--- src/rtl/rs_encode_pkg.sv ---
// rtl/rs_encode_pkg.sv - shared types and sizing constants for the RS encode stream path
package rs_encode_pkg;

  typedef enum logic [1:0] {
    META_WAIT,
    DATA_OUT,
    PAR_OUT
  } out_ctrl_state_e;

  localparam int NUM_DATA_LINES = 8;
  localparam int PARITY_MEMS    = 2;
  localparam int MAX_BLOCKS     = 16;
  localparam int LINE_CNT_W     = $clog2(NUM_DATA_LINES);
  localparam int PARITY_ADDR_W  = $clog2(MAX_BLOCKS);

  // Parity lines streamed out for a request: blocks are packed PARITY_MEMS per line.
  function automatic int num_parity_lines(input int num_blocks);
    return (num_blocks + PARITY_MEMS - 1) / PARITY_MEMS;
  endfunction

endpackage

--- src/rtl/rs_encode_rd_credit_cnt.sv ---
// rtl/rs_encode_rd_credit_cnt.sv - saturating up/down counter of parity reads in flight
module rs_encode_rd_credit_cnt #(
  parameter int MAX = 2,
  parameter int W   = $clog2(MAX + 1)
) (
  input  logic         clk_i,
  input  logic         rst_ni,
  input  logic         inc_i,
  input  logic         dec_i,
  output logic [W-1:0] count_o,
  output logic         full_o,
  output logic         empty_o
);

  localparam logic [W-1:0] MaxCnt = W'(MAX);

  logic [W-1:0] count_q;
  logic [W-1:0] count_d;

  assign full_o  = (count_q == MaxCnt);
  assign empty_o = (count_q == '0);
  assign count_o = count_q;

  // A simultaneous inc and dec cancel out.
  always_comb begin
    count_d = count_q;
    if (inc_i && !dec_i && !full_o) begin
      count_d = count_q + 1'b1;
    end else if (dec_i && !inc_i && !empty_o) begin
      count_d = count_q - 1'b1;
    end
  end

  always_ff @(posedge clk_i or negedge rst_ni) begin
    if (!rst_ni) begin
      count_q <= '0;
    end else begin
      count_q <= count_d;
    end
  end

endmodule

--- src/rtl/rs_encode_stream_out_ctrl.sv ---
// rtl/rs_encode_stream_out_ctrl.sv - request sequencer: data lines, parity writes, parity read-out
module rs_encode_stream_out_ctrl
  import rs_encode_pkg::*;
#(
  parameter int MAX_RD_OUTSTANDING = 2,
  parameter int OUTSTANDING_W      = $clog2(MAX_RD_OUTSTANDING + 1)
) (
  input  logic clk,
  input  logic rst_n,
  input  logic in_datap_out_ctrl_meta_val,
  output logic out_ctrl_in_datap_meta_rdy,
  input  logic line_encode_stream_encode_line_val,
  output logic stream_encode_line_encode_line_rdy,
  input  logic line_encode_stream_encode_parity_val,
  output logic stream_encoder_dst_resp_val,
  output logic stream_encoder_dst_resp_last,
  input  logic dst_stream_encoder_resp_rdy,
  output logic parity_mem_wr_val,
  output logic parity_mem_rd_req_val,
  input  logic parity_mem_rd_req_rdy,
  input  logic parity_mem_rd_resp_val,
  output logic parity_mem_rd_resp_rdy,
  output logic out_ctrl_out_datap_store_meta,
  output logic out_ctrl_out_datap_init_req_state,
  output logic out_ctrl_out_datap_incr_block_count,
  output logic out_ctrl_out_datap_init_line_count,
  output logic out_ctrl_out_datap_incr_line_count,
  output logic out_ctrl_out_datap_incr_parity_wr_addr,
  output logic out_ctrl_out_datap_incr_parity_rd_addr,
  output logic out_ctrl_out_datap_parity_out,
  input  logic out_datap_out_ctrl_last_block,
  input  logic out_datap_out_ctrl_last_data_line,
  input  logic out_datap_out_ctrl_last_parity_line
);

  out_ctrl_state_e state_q, state_d;

  logic                     in_par;
  logic                     data_beat;
  logic                     rd_req_ok;
  logic                     rd_accept;
  logic                     par_beat;
  logic                     par_done;
  logic [OUTSTANDING_W-1:0] rd_cnt;
  logic                     rd_cnt_full;
  logic                     rd_cnt_empty;

  assign in_par    = (state_q == PAR_OUT);
  assign data_beat = (state_q == DATA_OUT) & line_encode_stream_encode_line_val
                     & dst_stream_encoder_resp_rdy;
  assign rd_req_ok = in_par & !out_datap_out_ctrl_last_parity_line & !rd_cnt_full;
  assign rd_accept = rd_req_ok & parity_mem_rd_req_rdy;
  assign par_beat  = in_par & parity_mem_rd_resp_val & dst_stream_encoder_resp_rdy;
  // The final response is the one draining the last outstanding read after all addresses issued.
  assign par_done  = par_beat & out_datap_out_ctrl_last_parity_line
                     & (rd_cnt == OUTSTANDING_W'(1)) & !rd_accept;

  rs_encode_rd_credit_cnt #(
    .MAX (MAX_RD_OUTSTANDING),
    .W   (OUTSTANDING_W)
  ) u_rd_credit_cnt (
    .clk_i   (clk),
    .rst_ni  (rst_n),
    .inc_i   (rd_accept),
    .dec_i   (par_beat),
    .count_o (rd_cnt),
    .full_o  (rd_cnt_full),
    .empty_o (rd_cnt_empty)
  );

  always_ff @(posedge clk or negedge rst_n) begin
    if (!rst_n) begin
      state_q <= META_WAIT;
    end else begin
      state_q <= state_d;
    end
  end

  always_comb begin
    state_d                                = state_q;
    out_ctrl_in_datap_meta_rdy             = 1'b0;
    stream_encode_line_encode_line_rdy     = 1'b0;
    stream_encoder_dst_resp_val            = 1'b0;
    stream_encoder_dst_resp_last           = 1'b0;
    parity_mem_wr_val                      = 1'b0;
    parity_mem_rd_req_val                  = 1'b0;
    parity_mem_rd_resp_rdy                 = 1'b0;
    out_ctrl_out_datap_store_meta          = 1'b0;
    out_ctrl_out_datap_init_req_state      = 1'b0;
    out_ctrl_out_datap_incr_block_count    = 1'b0;
    out_ctrl_out_datap_init_line_count     = 1'b0;
    out_ctrl_out_datap_incr_line_count     = 1'b0;
    out_ctrl_out_datap_incr_parity_wr_addr = 1'b0;
    out_ctrl_out_datap_incr_parity_rd_addr = 1'b0;
    out_ctrl_out_datap_parity_out          = 1'b0;

    unique case (state_q)
      META_WAIT: begin
        out_ctrl_in_datap_meta_rdy = 1'b1;
        if (in_datap_out_ctrl_meta_val) begin
          out_ctrl_out_datap_store_meta      = 1'b1;
          out_ctrl_out_datap_init_req_state  = 1'b1;
          out_ctrl_out_datap_init_line_count = 1'b1;
          state_d                            = DATA_OUT;
        end
      end
      DATA_OUT: begin
        stream_encoder_dst_resp_val        = line_encode_stream_encode_line_val;
        stream_encode_line_encode_line_rdy = dst_stream_encoder_resp_rdy;
        out_ctrl_out_datap_incr_line_count = data_beat;
        if (data_beat && out_datap_out_ctrl_last_data_line) begin
          parity_mem_wr_val                      = 1'b1;
          out_ctrl_out_datap_incr_parity_wr_addr = 1'b1;
          out_ctrl_out_datap_incr_block_count    = 1'b1;
          out_ctrl_out_datap_init_line_count     = 1'b1;
          if (out_datap_out_ctrl_last_block) begin
            state_d = PAR_OUT;
          end
        end
      end
      PAR_OUT: begin
        out_ctrl_out_datap_parity_out          = 1'b1;
        parity_mem_rd_req_val                  = rd_req_ok;
        out_ctrl_out_datap_incr_parity_rd_addr = rd_accept;
        stream_encoder_dst_resp_val            = parity_mem_rd_resp_val;
        parity_mem_rd_resp_rdy                 = dst_stream_encoder_resp_rdy;
        if (par_done) begin
          stream_encoder_dst_resp_last = 1'b1;
          state_d                      = META_WAIT;
        end
      end
      default: state_d = META_WAIT;
    endcase

    // Outputs stay silent for as long as reset is held.
    if (!rst_n) begin
      out_ctrl_in_datap_meta_rdy             = 1'b0;
      stream_encode_line_encode_line_rdy     = 1'b0;
      stream_encoder_dst_resp_val            = 1'b0;
      stream_encoder_dst_resp_last           = 1'b0;
      parity_mem_wr_val                      = 1'b0;
      parity_mem_rd_req_val                  = 1'b0;
      parity_mem_rd_resp_rdy                 = 1'b0;
      out_ctrl_out_datap_store_meta          = 1'b0;
      out_ctrl_out_datap_init_req_state      = 1'b0;
      out_ctrl_out_datap_incr_block_count    = 1'b0;
      out_ctrl_out_datap_init_line_count     = 1'b0;
      out_ctrl_out_datap_incr_line_count     = 1'b0;
      out_ctrl_out_datap_incr_parity_wr_addr = 1'b0;
      out_ctrl_out_datap_incr_parity_rd_addr = 1'b0;
      out_ctrl_out_datap_parity_out          = 1'b0;
    end
  end

  a_parity_on_last_line: assert property (@(posedge clk) disable iff (!rst_n)
    (data_beat && out_datap_out_ctrl_last_data_line) |-> line_encode_stream_encode_parity_val);

  a_rd_cnt_bound: assert property (@(posedge clk) disable iff (!rst_n)
    rd_cnt <= OUTSTANDING_W'(MAX_RD_OUTSTANDING));

  a_resp_has_request: assert property (@(posedge clk) disable iff (!rst_n)
    par_beat |-> !rd_cnt_empty);

endmodule

--- config.mk ---
export PLATFORM = asap7
export DESIGN_NAME = rs_encode_stream_out_ctrl
export DESIGN_NICKNAME = d
export VERILOG_FILES = /design/src/rtl/rs_encode_pkg.sv /design/src/rtl/rs_encode_rd_credit_cnt.sv /design/src/rtl/rs_encode_stream_out_ctrl.sv
export SDC_FILE = /design/constraint.sdc
export NUM_CORES = 1
export LEC_CHECK = 0
export ABC_AREA = 1
export BUFFER_PORTS_ARGS = -buffer_cell BUFx2_ASAP7_75t_R
export CORE_AREA = 1 1 5.1 5.3
export CORNER = TC
export CTS_BUF_LIST = BUFx8_ASAP7_75t_R
export CTS_CLUSTER_SIZE = 40
export DETAILED_ROUTE_END_ITERATION = 10
export DIE_AREA = 0 0 6.1 6.3
export GPL_ROUTABILITY_DRIVEN = 1
export PLACE_DENSITY = 0.73
export SKIP_CTS_REPAIR_TIMING = 1
export SLEW_MARGIN = 5
export SYNTH_ARGS = -nofsm -noshare
export SYNTH_HDL_FRONTEND = slang
export SYNTH_HIERARCHICAL = 1
export SYNTH_MINIMUM_KEEP_SIZE = 0
export SYNTH_SLANG_ARGS = --single-unit
--- constraint.sdc ---
# times in ps, capacitances in fF
create_clock -name clk -period 300 [get_ports clk]
set_input_delay 15 -clock clk [delete_from_list [all_inputs] [get_ports clk]]
set_output_delay 15 -clock clk [all_outputs]
set_load 1 [all_outputs]
==> run_results.csv, run 1 <==
group,metric,value,unit
run_status,status,"finished with violations",
run_status,violations,"hold timing",
sta,slew_violations,0,
detailed_routing,drc,0,
power_and_ir_drop,ir_drop,3360,µV
place,place_ws,32.0,ps
logic_synthesis,yosysWarnings,33,
min_path,hold_path.class,"input port to flip-flop",
sta,skew,0.423,ps
critical_path,start_kind,"flip-flop",
global_route,track_usage,4.39,%
detailed_routing,viasPerCell,4.66,
critical_path,slowest_stage,"DFFASRHQNx1",
sta,fin_crit_sh,87.5,%
critical_path,path_cells,"INVx5 > NOR2x2 > INVx1 > AND4x1 > INVx1 > NOR2x1 > NOR2x2 > XNOR2x1",
place,dp.cells,115,
detailed_routing,ant_nets,0,
global_route,grt-ovfl-total,0,
critical_path,slowest_delay,74,ps
logic_synthesis,synthCells,63,
cts,clk_pin_slew_worst_paths,9,ps
floorplan,core.rowCount,15,
critical_path,critPathBufInv,3,
power_and_ir_drop,p_int,0.0000784,W
cts,tritoncts,"built",
finish,finalNetCount,103,
place,gp_congestion,0.485,
finish,fillerInstances,115,
cts,cts.sinks,4,
floorplan,die_w,6.10,µm
floorplan,dieHeight,6.30,µm
critical_path,critical_path_class,"flip-flop to flip-flop",
critical_path,end_kind,"flip-flop",
floorplan,core-area,16.4,µm²
power_and_ir_drop,p_switching,0.0000514,W
place,dp_hpwl,120,µm
power_and_ir_drop,share_seq_of_total_power,25.3,%
place,port_buffers,24,
finish,layout_commonest_cell,"BUFx2",
sta,hold_viol_final,1,
logic_synthesis,syn_area,6.96,µm²
finish,layout-drive-gt1-share,44.4,%
sta,min_period,263,ps
finish,diodes,0,
finish,syn2layout_area_growth,43.4,%
sta,rsz0062_at_grt,"no",
sta,fin_ws,37.4,ps
detailed_routing,drtPass1Iterations,2,
critical_path,required,321,ps
critical_path,critPathMaxFanout,3,
critical_path,critPathTopFamily,"simple AND/OR/NAND/NOR gates",
cts,cts_buffers,3,
cts,htree_levels,1,
cts,clk_path_buf_depth,2,
cts,clock_latency,40,ps
detailed_routing,drtIter0Drc,1,
critical_path,arrival,284,ps
power_and_ir_drop,swShare,39.6,%
detailed_routing,wl_per_cell,1.08,µm
global_route,grt_pass1_vias,577,
power_and_ir_drop,power_frac_comb,43.6,%
sta,setup_viol,0,
floorplan,ios,26,
sta,tightest_slew,65.1,ps
power_and_ir_drop,p_leak,8.55,nW
detailed_routing,via_count,559,
sta,max_freq,3810,MHz
floorplan,dieArea,38.4,µm²
finish,final_cell_count_no_fill,120,
sta,tns,0,ps
logic_synthesis,synth_area_per_cell,0.110,µm²
run,cap_violations,0,
power_and_ir_drop,powerDensity,13000,nW/µm²
cts,cts-root-buf,"BUFx8",
power_and_ir_drop,clkPwrFrac,31.1,%
global_route,grt_max_degree,8,
floorplan,start_util,42.4,%
finish,final_cell_mix,"BUFx2, INVx1, NAND2x1",
sta,relSlewSlack,79.6,%
detailed_routing,routed_wl,130,µm
global_route,grt_pass1_wl,218,µm
power_and_ir_drop,finalPower,0.000130,W
sta,holdWs,-0.709,ps
## worst min-delay path, cell delays in order
cell,delay [ps]
BUFx2,17
INVx1,10
OAI22x1,9
## sequential cells by signal, summed over array words and instances (netlist names)
signal,cells
u_rd_credit_cnt/count_o,2
state_q,2
## final timing paths
check	endpoint	depth (start not counted)	start	slack (ps)
worst max-delay path	u_rd_credit_cnt/count_o[0]	8	u_rd_credit_cnt/count_o[0]	37
worst min-delay path	state_q[0]	3	in_datap_out_ctrl_meta_val	-0.7
worst max register to register	u_rd_credit_cnt/count_o[0]	8	u_rd_credit_cnt/count_o[0]	37
worst min register to register	u_rd_credit_cnt/count_o[1]	3	u_rd_credit_cnt/count_o[0]	86
max in group asynchronous	state_q[1]	3	rst_n	280
min in group asynchronous	u_rd_credit_cnt/count_o[1]	3	rst_n	4
## power groups by stage
stage          clock [W]  combinational [W]  sequential (W)
4_1_cts        0.0000407          0.0000568       0.0000331
3_3_place_gp           0          0.0000560       0.0000330
5_1_grt        0.0000420          0.0000599       0.0000335
6_report       0.0000404          0.0000566       0.0000329
3_5_place_dp           0          0.0000567       0.0000333
2_1_floorplan          0          0.0000456       0.0000325
## per-stage QoR
stage | util, % | area [µm²]
floorplan | - | 7.04
global placement | 56.7 | 9.30
detailed placement | 56.7 | 9.30
CTS | 59.9 | 9.83
global route | 60.8 | 9.97
finish | 60.8 | 9.97
## layout make-up
class / count / area (µm²) / share of cell area (%)
inverters: 16 / 0.802 / 8.04
tie cells: 4 / 0.175 / 1.75
flip-flops and latches: 4 / 1.52 / 15.2
clock buffers: 3 / 0.525 / 5.26
well taps: 30 / 0.875 / 8.77
multi-input cells: 37 / 4.18 / 42.0
repair buffers: 26 / 1.90 / 19.0
## routing by layer
layer / vias to the layer above / track usage, % / wire, µm
M1: 239 / - / -
M2: 266 / 7.93 / 40
M3: 32 / 8.06 / 63
M4: 22 / 2.18 / 13
M5: 0 / 3.59 / 13
M6: 0 / 0 / 0
M7: - / 0 / 0
(Power assumes the default switching activity.)
==> run 2, diff against run 1 <==
--- a/config.mk
+++ b/config.mk
@@ -9,7 +9,6 @@
 export BUFFER_PORTS_ARGS = -buffer_cell BUFx2_ASAP7_75t_R
 export CORE_AREA = 1 1 5.1 5.3
 export CORNER = TC
-export CTS_BUF_LIST = BUFx8_ASAP7_75t_R
 export CTS_CLUSTER_SIZE = 40
 export DETAILED_ROUTE_END_ITERATION = 10
 export DIE_AREA = 0 0 6.1 6.3
==> run_results.csv, run 2 (synthesis gave the netlist of run 1 again) <==
group,metric,value,unit
floorplan,die_w,6.10,µm
power_and_ir_drop,p_int,0.0000549,W
power_and_ir_drop,clkPwrFrac,14.9,%
finish,diodes,0,
detailed_routing,viasPerCell,4.66,
min_path,min_to,"state_q[0]",
detailed_routing,wl_per_cell,1.07,µm
finish,finalNetCount,103,
sta,tightest_slew,64.9,ps
sta,relSlewSlack,79.7,%
cts,clk_pin_slew_worst_paths,9,ps
place,dp_hpwl,120,µm
global_route,use_m2,7.72,%
critical_path,critPathMaxFanout,3,
sta,slew_violations,0,
min_path,hold_path_depth,3,
detailed_routing,drtIter0Drc,1,
sta,tns,0,ps
global_route,grt_pass1_vias,578,
power_and_ir_drop,share_seq_of_total_power,31.3,%
finish,final_cell_mix,"BUFx2, INVx1, NAND2x1",
sta,hold_viol_final,0,
sta,setup_viol,0,
detailed_routing,routed_wl,128,µm
sta,max_freq,3790,MHz
cts,clk_path_buf_depth,2,
place,gp_congestion,0.485,
global_route,grt-ovfl-total,0,
finish,layout_commonest_cell,"BUFx2",
floorplan,core-area,16.4,µm²
power_and_ir_drop,power_frac_comb,53.8,%
critical_path,critical_path_class,"flip-flop to flip-flop",
cts,cts.sinks,4,
min_path,hold_path.class,"input port to flip-flop",
critical_path,required,314,ps
cts,cts-root-buf,"BUFx2",
cts,cts_buffers,3,
detailed_routing,ant_nets,0,
power_and_ir_drop,powerDensity,10900,nW/µm²
power_and_ir_drop,p_switching,0.0000502,W
critical_path,start_kind,"flip-flop",
detailed_routing,drtPass1Iterations,2,
cts,tritoncts,"built",
cts,htree_levels,1,
finish,layout-drive-gt1-share,44.4,%
global_route,grt_use_m4,2.18,%
run_status,status,"complete, no violations",
sta,skew,1.11,ps
power_and_ir_drop,p_leak,8.04,nW
global_route,grt_max_degree,8,
finish,syn2layout_area_growth,39.0,%
power_and_ir_drop,ir_drop,2810,µV
global_route,track_usage,4.35,%
min_path,hold_start,"in_datap_out_ctrl_meta_val",
global_route,gr-usage-m3,8.06,%
critical_path,ff2ff_path_depth,8,
sta,rsz0062_at_grt,"no",
run,cap_violations,0,
critical_path,reg2reg_to,"u_rd_credit_cnt/count_o[1]",
critical_path,end_kind,"flip-flop",
global_route,grt_pass1_wl,216,µm
floorplan,dieHeight,6.30,µm
floorplan,dieArea,38.4,µm²
sta,min_period,264,ps
critical_path,r2r_start,"u_rd_credit_cnt/count_o[0]",
floorplan,ios,26,
power_and_ir_drop,swShare,47.8,%
detailed_routing,drc,0,
sta,fin_ws,36.5,ps
critical_path,arrival,277,ps
detailed_routing,via_count,559,
sta,holdWs,5.67,ps
cts,clock_latency,34,ps
place,port_buffers,24,
sta,fin_crit_sh,87.8,%
critical_path,ff2ff_setup_slack,36,ps
place,place_ws,32.0,ps
floorplan,core.rowCount,15,
floorplan,start_util,42.4,%
global_route,grt-busiest-layer,"M3",
-- run 2: changes by cell type in the layout (fill, tap and decap cells not counted) --
cell / delta
BUFx2: +3
BUFx8: -3
-- run 2: worst max path at each step --
| stage | from | cells after the start | end |
|---|---|---|---|
| 6_report | u_rd_credit_cnt/count_o[0] | 8 | u_rd_credit_cnt/count_o[1] |
| 5_1_grt | u_rd_credit_cnt/count_o[0] | 8 | u_rd_credit_cnt/count_o[1] |
| 4_1_cts | u_rd_credit_cnt/count_o[0] | 8 | u_rd_credit_cnt/count_o[1] |
| 3_5_place_dp | u_rd_credit_cnt/count_o[0] | 8 | u_rd_credit_cnt/count_o[1] |
| 3_3_place_gp | u_rd_credit_cnt/count_o[0] | 8 | u_rd_credit_cnt/count_o[1] |
| 2_1_floorplan | u_rd_credit_cnt/count_o[0] | 8 | u_rd_credit_cnt/count_o[1] |
-- run 2: area by class of cell --
class	count	area, µm²
tap	30	0.875
inverter	16	0.802
tie	4	0.175
clock buffer	3	0.219
multi-input combinational	37	4.18
fill	120	6.74
sequential	4	1.52
timing repair buffer	26	1.90
-- run 2: stage by stage --
step	total power (W)	area (µm²)	utilization (%)	cells
final	0.000105	9.67	58.9	120
after global routing	0.000110	9.67	58.9	120
after CTS	0.000106	9.52	58.0	118
after detailed placement	0.0000900	9.30	56.7	115
after global placement	0.0000890	9.30	56.7	115
after floorplan	0.0000781	7.04	-	65
-- run 2: critical path, stage by stage, from the launching register on --
cell and delay [ps]:
DFFASRHQNx1 74, INVx5 18, NOR2x2 17, INVx1 19, AND4x1 38, INVx1 21
NOR2x1 25, OAI21x1 15, OAI21x1 14
-- run 2: per-layer routing --
metal  vias to the layer above  wire, µm  share of wire [%]
M3                          32        60                 47
M1                         238         -                  -
M7                           -         0                  0
M2                         267        39                 30
M5                           0        14                 11
M6                           0         0                  0
M4                          22        13                 10
-- run 2: power groups by stage --
stage                     Clock (W)  Combinational [W]  Sequential (W)
after floorplan                   0          0.0000456       0.0000325
after global placement            0          0.0000560       0.0000330
after detailed placement          0          0.0000567       0.0000333
after CTS                 0.0000159          0.0000568       0.0000331
after global routing      0.0000171          0.0000596       0.0000335
final                     0.0000157          0.0000565       0.0000329
==> run 3, diff against run 2 <==
--- a/config.mk
+++ b/config.mk
@@ -6,7 +6,7 @@
 export NUM_CORES = 1
 export LEC_CHECK = 0
 export ABC_AREA = 1
-export BUFFER_PORTS_ARGS = -buffer_cell BUFx2_ASAP7_75t_R
+export BUFFER_PORTS_ARGS = -buffer_cell BUFx3_ASAP7_75t_R
 export CORE_AREA = 1 1 5.1 5.3
 export CORNER = TC
 export CTS_CLUSTER_SIZE = 40
==> run_results.csv, run 3 (synthesis gave the netlist of run 1 again) <==
group,metric,value,unit
run_status,status,"complete, no violations",
detailed_routing,wl_per_cell,1.08,µm
global_route,grt-ovfl-total,0,
run,cap_violations,0,
detailed_routing,drtPass1Iterations,2,
floorplan,ios,26,
cts,cts-root-buf,"BUFx2",
floorplan,start_util,42.4,%
finish,fin_util,61.1,%
power_and_ir_drop,ir_drop,2750,µV
floorplan,core.rowCount,15,
sta,tns,0,ps
sta,max_freq,3750,MHz
place,dp_hpwl,116,µm
power_and_ir_drop,p_int,0.0000576,W
detailed_routing,drtIter0Drc,5,
cts,clock_latency,34,ps
sta,relSlewSlack,79.9,%
sta,fin_ws,33.6,ps
sta,tightest_slew,64.5,ps
sta,holdWs,3.09,ps
critical_path,required,314,ps
global_route,grt_max_degree,8,
finish,regArea,1.52,µm²
sta,hold_viol_final,0,
power_and_ir_drop,clkPwrFrac,14.6,%
floorplan,die_w,6.10,µm
place,place_ws,31.0,ps
critical_path,critical_path_class,"flip-flop to flip-flop",
power_and_ir_drop,swShare,46.8,%
power_and_ir_drop,powerDensity,10800,nW/µm²
detailed_routing,dr_wl_m4,13,µm
sta,setup_viol,0,
global_route,track_usage,4.37,%
sta,slew_violations,0,
finish,layout-drive-gt1-share,44.4,%
power_and_ir_drop,share_seq_of_total_power,30.6,%
global_route,grt_pass1_vias,565,
detailed_routing,viasPerCell,4.82,
sta,min_period,266,ps
sta,skew,1.15,ps
finish,layout_commonest_cell,"BUFx3",
cts,clk_pin_slew_worst_paths,9,ps
finish,diodes,0,
sta,fin_crit_sh,88.8,%
critical_path,arrival,280,ps
cts,tritoncts,"built",
critical_path,start_kind,"flip-flop",
detailed_routing,via_count,578,
finish,fillerInstances,110,
cts,cts.sinks,4,
floorplan,core-area,16.4,µm²
power_and_ir_drop,power_frac_comb,54.9,%
finish,final_cell_mix,"BUFx3, INVx1, NAND2x1",
finish,syn2layout_area_growth,44.0,%
sta,rsz0062_at_grt,"no",
detailed_routing,routed_wl,129,µm
finish,finalNetCount,103,
power_and_ir_drop,p_leak,9.24,nW
detailed_routing,m2_length,43,µm
finish,multi_input_area,4.18,µm²
power_and_ir_drop,finalPower,0.000108,W
floorplan,dieArea,38.4,µm²
detailed_routing,wl_m3,55,µm
cts,clk_path_buf_depth,2,
detailed_routing,ant_nets,0,
critical_path,end_kind,"flip-flop",
floorplan,dieHeight,6.30,µm
min_path,hold_path.class,"input port to flip-flop",
cts,htree_levels,1,
place,port_buffers,24,
cts,cts_buffers,3,
detailed_routing,drc,0,
place,gp_congestion,0.489,
power_and_ir_drop,p_switching,0.0000507,W
critical_path,critPathMaxFanout,3,
global_route,grt_pass1_wl,219,µm
## run 3: through the flow
| step | instances | area (µm²) |
|---|---|---|
| after floorplan | 65 | 7.04 |
| after global placement | 115 | 9.65 |
| after detailed placement | 115 | 9.65 |
| after CTS | 118 | 9.87 |
| after global routing | 120 | 10.0 |
| final | 120 | 10.0 |
## run 3: final cells by class
cell class                 count  area share [%]
tie                            4            1.75
inverter                      16            8.01
clock buffer                   3            2.18
timing repair buffer          26            22.4
tap                           30            8.73
sequential                     4            15.1
multi-input combinational     37            41.8
## run 3: power groups by stage
stage               Combinational [W]  Sequential [W]  Clock (W)
floorplan                   0.0000456       0.0000325          0
detailed placement          0.0000594       0.0000332          0
CTS                         0.0000595       0.0000330  0.0000160
finish                      0.0000594       0.0000331  0.0000158
global route                0.0000627       0.0000335  0.0000171
global placement            0.0000589       0.0000330          0
## run 3: worst paths after layout
check	startpoint	endpoint	slack, ps	cells past startpoint
worst max-delay path	u_rd_credit_cnt/count_o[0]	u_rd_credit_cnt/count_o[0]	34	8
worst min-delay path	in_datap_out_ctrl_meta_val	state_q[0]	3	3
worst max register to register	u_rd_credit_cnt/count_o[0]	u_rd_credit_cnt/count_o[0]	34	8
worst min register to register	u_rd_credit_cnt/count_o[0]	u_rd_credit_cnt/count_o[1]	86	3
max in group asynchronous	rst_n	state_q[1]	276	3
min in group asynchronous	rst_n	u_rd_credit_cnt/count_o[0]	8	3
## run 3: layer usage
layer / GRT usage (%) / share of wire, %
M2: 8.44 / 33
M3: 7.32 / 43
M4: 2.29 / 10
M5: 3.81 / 12
M6: 0 / 0
M7: 0 / 0
## run 3: critical path: stages (launching register included)
cell	delay, ps
DFFASRHQNx1	74
INVx5	18
NOR2x2	17
INVx1	20
AND4x1	39
INVx1	22
NOR2x1	25
NOR2x2	15
XNOR2x1	14
